$ cat src/rtl/seg7_count_display.sv
// Binary-to-BCD conversion (sequential double-dabble) driving a multiplexed common-anode 7-segment display.
// Optional leading-zero blanking is compiled in when the LZB_EN macro is defined.
module seg7_count_display #(
    parameter int N        = 7,
    parameter int DIGITS   = 3,
    parameter int SCAN_DIV = 50000
) (
    input  logic                  clk,
    input  logic                  rst_n,
    input  logic [N-1:0]          value_in,
    output logic [4*DIGITS-1:0]   bcd_out,
    output logic                  conv_done,
    output logic [6:0]            seg,
    output logic [DIGITS-1:0]     an
);

    localparam int SW       = 4 * DIGITS + 4;
    localparam int CNT_W    = (N > 1) ? $clog2(N) : 1;
    localparam int PRESC_W  = (SCAN_DIV > 1) ? $clog2(SCAN_DIV) : 1;
    localparam int IDX_W    = (DIGITS > 1) ? $clog2(DIGITS) : 1;
    localparam int MAX_DISP = 10 ** DIGITS - 1;

    localparam logic [6:0] SEG_BLANK = 7'b1111111;
    localparam logic [6:0] SEG_DASH  = 7'b0111111;

    typedef enum logic [1:0] {
        IDLE,
        SHIFT,
        LOAD
    } state_e;

    function automatic logic [6:0] seg_decode(input logic [3:0] d);
        case (d)
            4'd0:    return 7'b1000000;
            4'd1:    return 7'b1111001;
            4'd2:    return 7'b0100100;
            4'd3:    return 7'b0110000;
            4'd4:    return 7'b0011001;
            4'd5:    return 7'b0010010;
            4'd6:    return 7'b0000010;
            4'd7:    return 7'b1111000;
            4'd8:    return 7'b0000000;
            4'd9:    return 7'b0010000;
            default: return SEG_BLANK;
        endcase
    endfunction

    // Conversion datapath state
    state_e             state_q;
    logic [N-1:0]       shift_q, shift_d;
    logic [N-1:0]       value_q;
    logic [SW-1:0]      scratch_q, scratch_d, scratch_adj;
    logic [CNT_W-1:0]   bitcnt_q;
    logic [4*DIGITS-1:0] bcd_q;
    logic               done_q;
    logic               ovf_q;

    // NOTE: every variable written in always_comb is given a default first, so no latch is inferred.
    always_comb begin
        scratch_adj = scratch_q;
        for (int i = 0; i < SW / 4; i++) begin
            if (scratch_q[4*i +: 4] >= 4'd5) begin
                scratch_adj[4*i +: 4] = scratch_q[4*i +: 4] + 4'd3;
            end
        end
        {scratch_d, shift_d} = {scratch_adj, shift_q} << 1;
    end

    // NOTE: sequential state uses non-blocking assignments so all registers update from pre-edge values.
    always_ff @(posedge clk or negedge rst_n) begin
        if (!rst_n) begin
            state_q   <= IDLE;
            shift_q   <= '0;
            value_q   <= '0;
            scratch_q <= '0;
            bitcnt_q  <= '0;
            bcd_q     <= '0;
            done_q    <= 1'b0;
            ovf_q     <= 1'b0;
        end else begin
            done_q <= 1'b0;
            case (state_q)
                IDLE: begin
                    shift_q   <= value_in;
                    value_q   <= value_in;
                    scratch_q <= '0;
                    bitcnt_q  <= CNT_W'(N - 1);
                    state_q   <= SHIFT;
                end
                SHIFT: begin
                    scratch_q <= scratch_d;
                    shift_q   <= shift_d;
                    bitcnt_q  <= bitcnt_q - CNT_W'(1);
                    if (bitcnt_q == '0) begin
                        state_q <= LOAD;
                    end
                end
                LOAD: begin
                    ovf_q   <= (32'(value_q) > 32'(MAX_DISP));
                    bcd_q   <= scratch_q[4*DIGITS-1:0];
                    done_q  <= 1'b1;
                    state_q <= IDLE;
                end
                default: state_q <= IDLE;
            endcase
        end
    end

    // Scan datapath state
    logic [PRESC_W-1:0] presc_q;
    logic [IDX_W-1:0]   digit_q, digit_d;
    logic               started_q;
    logic [6:0]         seg_q, seg_d;
    logic [DIGITS-1:0]  an_q, an_d;
    logic [3:0]         nibble;
    logic               blank;
    logic               tick;

    assign tick = (presc_q == PRESC_W'(SCAN_DIV - 1));

    // The very first tick after reset selects digit 0 instead of advancing.
    always_comb begin
        digit_d = (!started_q || digit_q == IDX_W'(DIGITS - 1)) ? '0 : digit_q + IDX_W'(1);
        nibble  = 4'd0;
        an_d    = '1;
`ifdef LZB_EN
        blank   = (digit_d != '0);
`else
        blank   = 1'b0;
`endif
        for (int i = 0; i < DIGITS; i++) begin
            if (digit_d == IDX_W'(i)) begin
                nibble  = bcd_q[4*i +: 4];
                an_d[i] = 1'b0;
            end
`ifdef LZB_EN
            if (IDX_W'(i) >= digit_d && bcd_q[4*i +: 4] != 4'd0) begin
                blank = 1'b0;
            end
`endif
        end
        if (ovf_q) begin
            seg_d = SEG_DASH;
        end else if (blank) begin
            seg_d = SEG_BLANK;
        end else begin
            seg_d = seg_decode(nibble);
        end
    end

    always_ff @(posedge clk or negedge rst_n) begin
        if (!rst_n) begin
            presc_q   <= '0;
            digit_q   <= '0;
            started_q <= 1'b0;
            seg_q     <= SEG_BLANK;
            an_q      <= '1;
        end else if (tick) begin
            presc_q   <= '0;
            digit_q   <= digit_d;
            started_q <= 1'b1;
            seg_q     <= seg_d;
            an_q      <= an_d;
        end else begin
            presc_q   <= presc_q + PRESC_W'(1);
        end
    end

    assign bcd_out   = bcd_q;
    assign conv_done = done_q;
    assign seg       = seg_q;
    assign an        = an_q;

endmodule

$ cat config.mk
export PLATFORM = ihp-sg13g2
export DESIGN_NAME = seg7_count_display
export DESIGN_NICKNAME = d
export VERILOG_FILES = /design/src/rtl/seg7_count_display.sv
export SDC_FILE = /design/constraint.sdc
export NUM_CORES = 1
export LEC_CHECK = 0
export ABC_AREA = 0
export CORE_MARGIN = 18
export CORE_UTILIZATION = 40
export DETAILED_ROUTE_END_ITERATION = 8
export DONT_BUFFER_PORTS = 1
export GPL_TIMING_DRIVEN = 0
export HOLD_SLACK_MARGIN = 0.03
export PLACE_DENSITY = 0.58
export SLEW_MARGIN = 20
export SYNTH_ARGS = -nofsm -noshare
export SYNTH_HDL_FRONTEND = slang
export SYNTH_SLANG_ARGS = --single-unit
$ cat constraint.sdc
create_clock -name clk -period 1.3 [get_ports clk]
set_clock_uncertainty 0.2 [all_clocks]
set_input_delay 0.195 -clock clk [delete_from_list [all_inputs] [get_ports clk]]
set_output_delay 0.195 -clock clk [all_outputs]
set_load 0.03 [all_outputs]
$ cat ihp-sg13g2_excerpts/config.mk
# Some lines of ihp-sg13g2/config.mk
# The design's config.mk overrides what is set with ?=.
export DONT_USE_CELLS += \
sg13g2_lgcp_1 \
sg13g2_sighold \
sg13g2_slgcp_1 \
sg13g2_dfrbp_2
export MIN_ROUTING_LAYER    ?= Metal2
export MAX_ROUTING_LAYER    ?= Metal5
$ cat ihp-sg13g2_excerpts/tech.lef
# Some lines of ihp-sg13g2/lef/sg13g2_tech.lef
LAYER Metal1
  TYPE ROUTING ;
  DIRECTION HORIZONTAL ;
  PITCH 0.42 ;
  WIDTH 0.16 ;
END Metal1
LAYER Metal2
  TYPE ROUTING ;
  DIRECTION VERTICAL ;
  PITCH 0.48 ;
  WIDTH 0.20 ;
END Metal2
LAYER Metal3
  TYPE ROUTING ;
  DIRECTION HORIZONTAL ;
  PITCH 0.42 ;
  WIDTH 0.20 ;
END Metal3
LAYER Metal4
  TYPE ROUTING ;
  DIRECTION VERTICAL ;
  PITCH 0.48 ;
  WIDTH 0.20 ;
END Metal4
LAYER Metal5
  TYPE ROUTING ;
  DIRECTION HORIZONTAL ;
  PITCH 0.42 ;
  WIDTH 0.20 ;
END Metal5
# Some lines of ihp-sg13g2/lef/sg13g2_stdcell.lef
SITE CoreSite
  CLASS CORE ;
  SIZE 0.48 BY 3.78 ;
END CoreSite
$ cat ihp-sg13g2_excerpts/setRC.tcl
# Some lines of ihp-sg13g2/setRC.tcl
# kohm/um and pF/um, for estimates until the routed wires are extracted.
set_layer_rc -layer Metal2 -resistance 2.53519E-03 -capacitance 1.69121E-04
set_layer_rc -layer Metal3 -resistance 1.54329E-03 -capacitance 1.82832E-04
set_layer_rc -layer Metal4 -resistance 6.31424E-04 -capacitance 1.66454E-04
set_layer_rc -layer Metal5 -resistance 6.84051E-04 -capacitance 8.57431E-05
set_wire_rc -signal -resistance 2.07259E-03 -capacitance 1.73072E-04
set_wire_rc -clock -resistance 2.48603E-03 -capacitance 1.44812E-04
$ cat ihp-sg13g2_excerpts/cells.lib
/* Excerpt of the cell library that the flow read, with its values unchanged. It holds, for a
   selection of cell families, the type with the most total area after synthesis (run 1). Some cells
   of the worst setup path after synthesis (run 1) are included. Some of that path's arcs have their
   delay table, with only the index points near the path's slews and loads. Where several tables fit
   an arc's edges, the slowest sets its delay; tables that set no delay on this path are left out.
   The other tables are samples, cut to their first index points. Everything else is left out. */
/* ihp-sg13g2/lib/sg13g2_stdcell_typ_1p20V_25C.lib */
library (sg13g2_stdcell_typ_1p20V_25C) {
  delay_model : table_lookup;
  capacitive_load_unit (1,pf);
  leakage_power_unit : "1pW";
  time_unit : "1ns";
  voltage_unit : "1V";
  nom_temperature : 25;
  nom_voltage : 1.2;
  operating_conditions (sg13g2_stdcell_typ_1p20V_25C) {
    process : 1;
    temperature : 25;
    voltage : 1.2;
  }
  power_lut_template (POWER_7x7ds1) {
    variable_1 : input_transition_time;
    variable_2 : total_output_net_capacitance;
  }
  lu_table_template (TIMING_DELAY_7x7ds1) {
    variable_1 : input_net_transition;
    variable_2 : total_output_net_capacitance;
  }
  power_lut_template (passive_POWER_7x1ds1) {
    variable_1 : input_transition_time;
  }
  cell (sg13g2_dfrbpq_1) {
    area : 48.9888;
    cell_leakage_power : 510.516;
    pin (Q) {
      direction : "output";
      function : "IQ";
      max_capacitance : 0.3;
      timing () {
        related_pin : "CLK";
        timing_sense : non_unate;
        timing_type : rising_edge;
        cell_rise (TIMING_DELAY_7x7ds1) {
          index_1 ("0.0186, 0.0966");
          index_2 ("0.001, 0.0234");
          values ( \
            "0.156312, 0.221556", \
            "0.193883, 0.259702" \
          );
        }
      }
    }
    pin (CLK) {
      direction : "input";
      capacitance : 0.00276968;
      internal_power () {
        rise_power (passive_POWER_7x1ds1) {
          index_1 ("0.0186, 0.0966, 0.174");
          values ( \
            "0.0110468, 0.0106605, 0.0106869" \
          );
        }
      }
    }
    pin (D) {
      direction : "input";
      capacitance : 0.00141962;
    }
    pin (RESET_B) {
      direction : "input";
      capacitance : 0.00508666;
    }
    ff (IQ,IQN) {
      clear : "RESET_B'";
      clocked_on : "CLK";
      next_state : "D";
    }
  }
  cell (sg13g2_mux2_1) {
    area : 18.144;
    cell_leakage_power : 246.339;
    pin (X) {
      direction : "output";
      function : "(!S*A0)+(S*A1)";
      max_capacitance : 0.3;
      internal_power () {
        related_pin : "S";
        rise_power (POWER_7x7ds1) {
          index_1 ("0.0186, 0.0966");
          index_2 ("0.001, 0.0234, 0.039");
          values ( \
            "0.00907677, 0.00945737, 0.00948487", \
            "0.00898543, 0.00934673, 0.00940513" \
          );
        }
      }
    }
    pin (A0) {
      direction : "input";
      capacitance : 0.00278055;
    }
    pin (A1) {
      direction : "input";
      capacitance : 0.00288461;
    }
    pin (S) {
      direction : "input";
      capacitance : 0.00505031;
    }
  }
  cell (sg13g2_nand4_1) {
    area : 10.8864;
    pin (Y) {
      direction : "output";
      function : "!(A*B*C*D)";
      max_capacitance : 0.3;
      timing () {
        related_pin : "C";
        timing_sense : negative_unate;
        timing_type : combinational;
        cell_fall (TIMING_DELAY_7x7ds1) {
          index_1 ("0.174, 0.3294");
          index_2 ("0.001, 0.0234");
          values ( \
            "0.122763, 0.31317", \
            "0.149237, 0.359991" \
          );
        }
      }
    }
    pin (A) {
      direction : "input";
      capacitance : 0.00287103;
    }
    pin (B) {
      direction : "input";
      capacitance : 0.00301034;
    }
    pin (C) {
      direction : "input";
      capacitance : 0.00302907;
    }
    pin (D) {
      direction : "input";
      capacitance : 0.00299934;
    }
  }
  cell (sg13g2_nor4_2) {
    area : 21.7728;
    pin (Y) {
      direction : "output";
      function : "!(A+B+C+D)";
      max_capacitance : 0.6;
      timing () {
        related_pin : "B";
        timing_sense : negative_unate;
        timing_type : combinational;
        cell_rise (TIMING_DELAY_7x7ds1) {
          index_1 ("0.174, 0.3294, 0.6408");
          index_2 ("0.001, 0.0468");
          values ( \
            "0.148284, 0.429142", \
            "0.171035, 0.469407", \
            "0.198486, 0.541047" \
          );
        }
      }
    }
    pin (A) {
      direction : "input";
      capacitance : 0.00575888;
    }
    pin (B) {
      direction : "input";
      capacitance : 0.00571716;
    }
    pin (C) {
      direction : "input";
      capacitance : 0.00567206;
    }
    pin (D) {
      direction : "input";
      capacitance : 0.00553397;
    }
  }
  cell (sg13g2_o21ai_1) {
    area : 9.072;
    cell_leakage_power : 126.64;
    pin (Y) {
      direction : "output";
      function : "!((A1+A2)*B1)";
      max_capacitance : 0.3;
    }
    pin (A1) {
      direction : "input";
      capacitance : 0.00337155;
    }
    pin (A2) {
      direction : "input";
      capacitance : 0.0033406;
    }
    pin (B1) {
      direction : "input";
      capacitance : 0.00320963;
    }
  }
  cell (sg13g2_xor2_1) {
    area : 14.5152;
    pin (X) {
      direction : "output";
      function : "(A^B)";
      max_capacitance : 0.3;
      timing () {
        related_pin : "B";
        timing_sense : positive_unate;
        timing_type : combinational;
        when : "!A";
        cell_fall (TIMING_DELAY_7x7ds1) {
          index_1 ("0.0966, 0.174, 0.3294");
          index_2 ("0.001, 0.0234");
          values ( \
            "0.112178, 0.174534", \
            "0.133433, 0.197358", \
            "0.163567, 0.230612" \
          );
        }
      }
    }
    pin (A) {
      direction : "input";
      capacitance : 0.00574527;
    }
    pin (B) {
      direction : "input";
      capacitance : 0.00513561;
    }
  }
}
# The excerpt's cells in the synthesized netlist (run 1)
synth_cell_usage:
  columns: ["lib_cell", "count", "total_area_um2"]
  rows:
  - ["dfrbpq_1", 66, 3233.3]
  - ["mux2_1", 21, 381.0]
  - ["o21ai_1", 35, 317.5]
  - ["xor2_1", 9, 130.6]
  - ["nand4_1", 4, 43.5]
  - ["nor4_2", 1, 21.8]
  - ["other types (21)", 187, 1596.1]
  - ["total", 323, 5723.9]

# Worst setup path after synthesis (run 1), arc by arc
# Ideal clock, no wire load.
synth_path_start:
  path_type: "flip-flop to flip-flop"
  launch_clk_at_ns: 0.0000
synth_arcs:
  columns: ["lib_cell", "pins", "edges", "in_slew_ns", "fanout", "load_pF", "arc_delay_ns"]
  rows:
  - ["dfrbpq_1", "CLK to Q", "rise to rise", 0.0000, 5, 0.0175, 0.1952]
  - ["nand4_1", "A to Y", "rise to fall", 0.0804, 4, 0.0169, 0.2091]
  - ["nor4_2", "B to Y", "fall to rise", 0.2194, 5, 0.0175, 0.2579]
  - ["nand4_1", "C to Y", "rise to fall", 0.2165, 1, 0.0050, 0.1655]
  - ["xor2_1", "B to X", "fall to fall", 0.1092, 1, 0.0055, 0.1281]
  - ["nor2_2", "B to Y", "fall to rise", 0.0672, 1, 0.0014, 0.0452]
synth_capture:
  arrival_time_ns: 1.0011
  required_time_ns: 0.9798
  slack_ns: -0.0212

==> results of run 1 <==
synthesized netlist by cell type, drive strengths merged:
library cell	n	area share, %
inv	31	2.9
a21o	1	0.22
mux2	21	6.7
nor2b	4	0.63
nor3	4	0.63
or4	1	0.25
dfrbpq	66	56
nand4	4	0.76
nand3b	5	1.1
nand2	32	4.1
nand3	8	1.3
xor2	9	2.3
or2	3	0.48
or3	1	0.22
buf	15	2.1
a22oi	15	2.8
and2	8	1.3
nand2b	10	1.6
o21ai	35	5.5
xnor2	9	2.3
a21oi	13	2.1
and3	3	0.67
nor4	3	0.76
nor2	22	2.9
routing by layer:
layer	routed length [µm]	global-route usage, %	vias to the layer above
Metal5	0	0	-
Metal4	219	0	0
Metal3	4020	8.52	49
Metal2	5560	15.6	1086
Metal1	-	-	1288
registers in the layout, indices dropped and copies added, names as in the netlist:
| signal | flops |
|---|---|
| digit_q | 2 |
| bcd_out | 12 |
| started_q | 1 |
| shift_q | 7 |
| an | 3 |
| scratch_q | 12 |
| presc_q | 16 |
| conv_done | 1 |
| state_q | 2 |
| bitcnt_q | 3 |
| seg | 7 |
cell type report:
cell class / count / area [µm²] / share of cell area [%]
Multi-Input combinational cell: 211 / 2250 / 33.0
Sequential cell: 66 / 3260 / 47.8
Timing Repair Buffer: 54 / 548 / 8.03
Clock inverter: 14 / 76.2 / 1.12
Inverter: 31 / 169 / 2.47
Buffer: 11 / 120 / 1.76
Clock buffer: 17 / 392 / 5.75
power breakdown:
group / internal, W / total (W) / switching (W)
registers: 0.00278 / 0.00285 / 0.0000684
clock network: 0.000959 / 0.00156 / 0.000599
logic: 0.000103 / 0.000170 / 0.0000669
total: 0.00384 / 0.00457 / 0.000734
cells in the final DEF, fill, tap and decap left out, drive strengths merged, types with 10 or more instances in the layout:
cell type / count
a22oi: 15
nand2: 32
mux2: 21
nor2: 22
a21oi: 13
o21ai: 35
inv: 45
nand2b: 10
dfrbpq: 66
buf: 75
path summary, 6_finish.rpt:
path,startpoint,end,slack (ps),cells past startpoint
min in group clk,seg[1],seg[1],80,2
worst max register to register,digit_q[0],seg[0],-110,8
worst min register to register,seg[1],seg[1],80,2
max in group asynchronous,rst_n,seg[3],1080,0
worst min-delay path,rst_n,scratch_q[1],-240,0
worst max-delay path,digit_q[0],seg[0],-110,8
cells by family after synthesis:
family	Yosys count	synth area share, %
xor+xnor	18	4.56
buf+inv	46	5.07
compound gates	64	10.7
flops	66	56.5
simple gates	108	16.5
mux	21	6.66
stage by stage:
| step | total power (W) | utilization, % |
|---|---|---|
| 2_1_floorplan | 0.00296 | - |
| 3_3_place_gp | 0.00299 | 41.0 |
| 3_5_place_dp | 0.00299 | 41.7 |
| 4_1_cts | 0.00459 | 47.5 |
| 5_1_grt | 0.00473 | 48.9 |
| 6_report | 0.00457 | 48.9 |
what timing repair did:
item,4_1_cts,5_1_grt
pin swaps,18,18
setup buffers,19,19
resized for setup,33,26
setup endpoints to repair,41,42
cloned,0,0
endpoints found under the hold margin,73,66
==> qor.tcl, run 1 <==
set qor(post_route_cells_drive_above_1_share_pct) 16.8
set qor(setup.worst_path.start_class) {register}
set qor(route.detailed.wl_per_inst_um) 24.2
set qor(clkSinkCount) 66
set qor(cap_violations) 0
set qor(design.die.area_mm2) 0.0242
set qor(post-route-min-period_ps) 1410
set qor(grt_pass1_wl_mm) 15.8
set qor(io_buffers) 0
set qor(drv_slew) 0
set qor(finalSetupViolCount) 4
set qor(max_freq_mhz) 707
set qor(finalWirelength_mm) 9.80
set qor(synth.distinct_cells) 27
set qor(initial_utilization_pct) 41.0
set qor(outcome) {complete, but fails checks}
set qor(cts_hold_buffers) 7
set qor(antenna-diode-count) 0
set qor(worst_min_delay_path_class) {input port to async pin}
set qor(coreArea_mm2) 0.0139
set qor(cts_buffers) 17
set qor(crit_arrival_ps) 1400
set qor(post-dp-hpwl_mm) 6.37
set qor(clkSlewWorstSetupHoldPaths_ps) 30
set qor(die_w_um) 156
set qor(syn-instance-count) 323
set qor(timing.critical_path.slowest_stage_cell) {sg13g2_dfrbpq_2}
set qor(die_height_um) 156
set qor(worst-path-buf-inv) 3
set qor(layout-area-overhead-vs-synth_pct) 19.1
set qor(cell_chain_of_the_critical_path) {buf_8 > mux2_1 > mux2_1 > buf_2 > buf_8 > o21ai_1 > nand2_2 > o21ai_1}
set qor(dr.pass1.iters) 4
set qor(grt-ovfl-total) 0
set qor(cts_max_level) 4
set qor(critical_path_required_ps) 1290
set qor(taps) 0
set qor(detail_route.iter0.violations) 254
set qor(avgSynthCellArea_um2) 17.7
set qor(finish.instance_area_mm2) 0.00682
set qor(viasPerCell) 6.00
set qor(synth_seq_area_share_pct) 56.5
set qor(remaining_drc_errors) 0
set qor(post_layout_nonfiller_instances) 404
set qor(crit_path_max_incr_delay_ps) 190
set qor(vias) 2423
set qor(final_period_utilization_pct) 109
set qor(antenna_found_initial) 0
set qor(setup_ws_ps) -115
set qor(post_synth_instance_area_mm2) 0.00572
set qor(hold_violations) 66
set qor(grt_max_degree) 67
set qor(final_antenna_net_count) 0
set qor(cts.root.buffer_cell) {sg13g2_buf_4}
set qor(path_delay_family) {multiplexers}
set qor(category_of_the_critical_setup_timing_path) {register to register}
set qor(violations) {negative hold slack, max-fanout violations, negative setup slack}
set qor(clk_latency_ps) 330
set qor(finish.net_count) 401
set qor(grt_util_all_layers_pct) 5.83
set qor(leakage_nw) 481
set qor(place.gp.congestion) 0.465
set qor(num_io_pins) 32
set qor(placedCellCount) 335
set qor(worst-slew-pin-transition_ps) 229
set qor(cts_tree) {built}
set qor(number_of_max_fanout_violations_in_the_final_report) 1
set qor(timing.hold.ws_ps) -238
set qor(fp-row-count) 31
set qor(total_power_per_unit_cell_area_mw_per_mm2) 671
set qor(max_slew_margin_pct) 90.9
set qor(timing.critical_path.to_type) {register}
set qor(crit_path_max_fanout) 8
set qor(yosysWarnings) 1
set qor(grt_pass1_vias) 2456
set qor(postSynthNetCount) 332
set qor(setup_repair_after_global_routing_missed_its_margin) {yes}
set qor(dpl_cell_area_mm2) 0.00581
set qor(synth-seq-cells) 66
set qor(peak_supply_drop_mv) 5.06
set qor(ctsLongestPathBuffers) 2
set qor(number_of_filler_cells_placed_in_the_layout) 820
set qor(detailedPlace.worstSlack_ps) -377
set qor(fin_tns_setup_ps) -292
No activity file was read; power rests on OpenSTA's default activity.
==> run 2, diff against run 1 <==
SETUP_SLACK_MARGIN = 0.1   (was default)
TNS_END_PERCENT = 30   (was default)
==> run 2 against run 1 <==
  * The run still ends with negative hold slack, max-fanout violations, negative setup slack unresolved
  * Via count increased by 0.37%
  * Largest power group unchanged
  * Cell area increased by 3.6%
  * Critical path type unchanged
  * Non-clock buffer count increased by 4
  * Fmax decreased by 2.7%
  * Count of clock-buffer cells in the layout unchanged
  * Combinational power increased by 32%
  * Die area unchanged
==> qor.tcl, run 2 (synthesis results as in run 1) <==
set qor(comb_power_share_pct) 4.8
set qor(registers.top_by_ff_count) {presc_q}
set qor(placedCellCount) 335
set qor(total_power_per_unit_cell_area_mw_per_mm2) 654
set qor(p_switching_w) 0.000746
set qor(remaining_drc_errors) 0
set qor(largest_register_ff_count) 16
set qor(category_of_the_critical_setup_timing_path) {register to register}
set qor(cts_tree) {built}
set qor(number_of_filler_cells_placed_in_the_layout) 781
set qor(peak_supply_drop_mv) 7.52
set qor(worstReg2RegStart) {started_q}
set qor(finalSetupViolCount) 9
set qor(reg2reg_depth) 9
set qor(cellInternalPower_w) 0.00388
set qor(setup_repair_after_global_routing_missed_its_margin) {yes}
set qor(crit_path_max_fanout) 7
set qor(fp-row-count) 31
set qor(clkSlewWorstSetupHoldPaths_ps) 30
set qor(grt_max_degree) 67
set qor(coreArea_mm2) 0.0139
set qor(power.share.sequential_pct) 61.5
set qor(post-route-min-period_ps) 1450
set qor(clk_latency_ps) 340
set qor(place.gp.congestion) 0.474
set qor(cts_hold_buffers) 7
set qor(grt-ovfl-total) 0
set qor(timing.critical_path.to_type) {register}
set qor(clockPowerShare_pct) 33.7
set qor(violations) {negative hold slack, max-fanout violations, negative setup slack}
set qor(critical_path_required_ps) 1300
set qor(setup.worst_path.start_class) {register}
set qor(post_layout_nonfiller_instances) 408
set qor(viasPerCell) 5.96
set qor(most_common_cell_after_layout_fill_and_taps_aside) {sg13g2_dfrbpq_1}
set qor(grt_util_all_layers_pct) 5.80
set qor(timing.hold.ws_ps) -234
set qor(finish.net_count) 405
set qor(layout-area-overhead-vs-synth_pct) 23.5
set qor(cts_max_level) 4
set qor(worst-slew-pin-transition_ps) 223
set qor(crit_arrival_ps) 1460
set qor(max_freq_mhz) 687
set qor(cap_violations) 0
set qor(worst_setup_path_startpoint) {started_q}
set qor(leakage_nw) 479
set qor(antenna_found_initial) 0
set qor(clkSinkCount) 66
set qor(ff_latch_area_mm2) 0.00325
set qor(outcome) {complete, but fails checks}
set qor(post_route_cells_drive_above_1_share_pct) 17.9
set qor(ctsLongestPathBuffers) 2
set qor(cts.root.buffer_cell) {sg13g2_buf_4}
set qor(max_slew_margin_pct) 91.1
set qor(cts_buffers) 17
set qor(taps) 0
set qor(critPathCapture) {seg[3]}
set qor(drv_slew) 0
set qor(num_io_pins) 32
set qor(finalWirelength_mm) 9.72
set qor(hold_violations) 66
set qor(route.detailed.wl_per_inst_um) 23.8
set qor(multi_input_area_mm2) 0.00228
set qor(worst_min_delay_path_class) {input port to async pin}
set qor(detail_route.wirelength.metal2_mm) 5.38
set qor(die_height_um) 156
set qor(worst_r2r_endpoint) {seg[3]}
set qor(setup_ws_ps) -155
set qor(power.switching_fraction_pct) 16.1
set qor(dr.pass1.iters) 4
set qor(metal4WireLength_um) 88
set qor(post-dp-hpwl_mm) 6.40
set qor(io_buffers) 0
set qor(most-common-layout-cells) {sg13g2_dfrbpq_1, sg13g2_inv_1, sg13g2_o21ai_1}
set qor(grt_pass1_vias) 2466
set qor(design.die.area_mm2) 0.0242
set qor(ff2ff_setup_slack_ps) -150
set qor(top_layer_used) {Metal4}
set qor(antenna-diode-count) 0
set qor(final_period_utilization_pct) 112
set qor(initial_utilization_pct) 41.0
set qor(vias) 2432
set qor(detailedPlace.worstSlack_ps) -419
set qor(final_antenna_net_count) 0
set qor(die_w_um) 156
set qor(detail_route.iter0.violations) 87
set qor(number_of_max_fanout_violations_in_the_final_report) 1
set qor(wl_metal3_mm) 4.25
set qor(grt_pass1_wl_mm) 15.8
==> run 2: cell types whose count changed in the layout (fill, tap and decap cells not counted), moves of 5 or more <==
cell	delta
sg13g2_buf_1	-5
sg13g2_buf_8	+5
sg13g2_dfrbpq_1	+9
sg13g2_dfrbpq_2	-9
==> run 2: area by class of cell <==
| cell class | instances | share of cell area (%) |
|---|---|---|
| timing repair buffer | 54 | 9.40 |
| multi-input combinational | 211 | 32.3 |
| inverter | 31 | 2.41 |
| clock inverter | 14 | 1.08 |
| clock buffer | 17 | 5.55 |
| buffer | 15 | 3.34 |
| sequential | 66 | 45.9 |
==> run 2: critical path, cell delays in order, from the launching register on <==
cell and delay [ps]:
sg13g2_dfrbpq_1 180, sg13g2_nor2b_1 100, sg13g2_buf_2 90, sg13g2_buf_8 80, sg13g2_mux2_1 180, sg13g2_buf_8 100
sg13g2_buf_16 70, sg13g2_o21ai_1 130, sg13g2_nand2_2 100, sg13g2_o21ai_1 100
==> run 2: stage by stage <==
| step | TNS, ps | cell area (µm²) | total power (W) | utilization, % | hold slack (ps) |
|---|---|---|---|---|---|
| 2_1_floorplan | 0 | 5750 | 0.00297 | - | 62.3 |
| 5_1_grt | -1820 | 7070 | 0.00478 | 50.7 | -250 |
| 3_3_place_gp | -2590 | 5750 | 0.00300 | 41.2 | 74.5 |
| 3_5_place_dp | -8160 | 5840 | 0.00301 | 41.9 | 77.8 |
| 6_report | -920 | 7070 | 0.00462 | 50.7 | -234 |
| 4_1_cts | -840 | 6820 | 0.00463 | 48.9 | -229 |
==> run 2: how the worst min path moves through the flow <==
stage / startpoint / end / slack, ps / cells after the start
floorplan: seg[5] / seg[5] / 60 / 2
global placement: seg[1] / seg[1] / 70 / 2
detailed placement: seg[1] / seg[1] / 80 / 2
CTS: rst_n / scratch_q[1] / -230 / 0
global route: rst_n / scratch_q[2] / -250 / 0
finish: rst_n / scratch_q[2] / -230 / 0
==> run 2: power by group through the flow <==
stage	logic, W	clock network (W)	registers [W]
final	0.000224	0.00156	0.00284
after global routing	0.000242	0.00169	0.00285
after CTS	0.000198	0.00159	0.00284
after detailed placement	0.000143	0	0.00287
after global placement	0.000135	0	0.00287
after floorplan	0.000122	0	0.00285
==> run 2: layer usage <==
| layer | vias to the layer above | global-route usage (%) |
|---|---|---|
| Metal4 | 0 | 0 |
| Metal5 | - | 0 |
| Metal1 | 1299 | - |
| Metal2 | 1109 | 15.0 |
| Metal3 | 24 | 8.87 |
==> run 2: what timing repair did <==
item	in CTS	in global routing
setup buffers	19	16
pin swaps	18	17
endpoints found under the hold margin	73	66
endpoints found under the setup margin	58	50
resized for setup	44	29
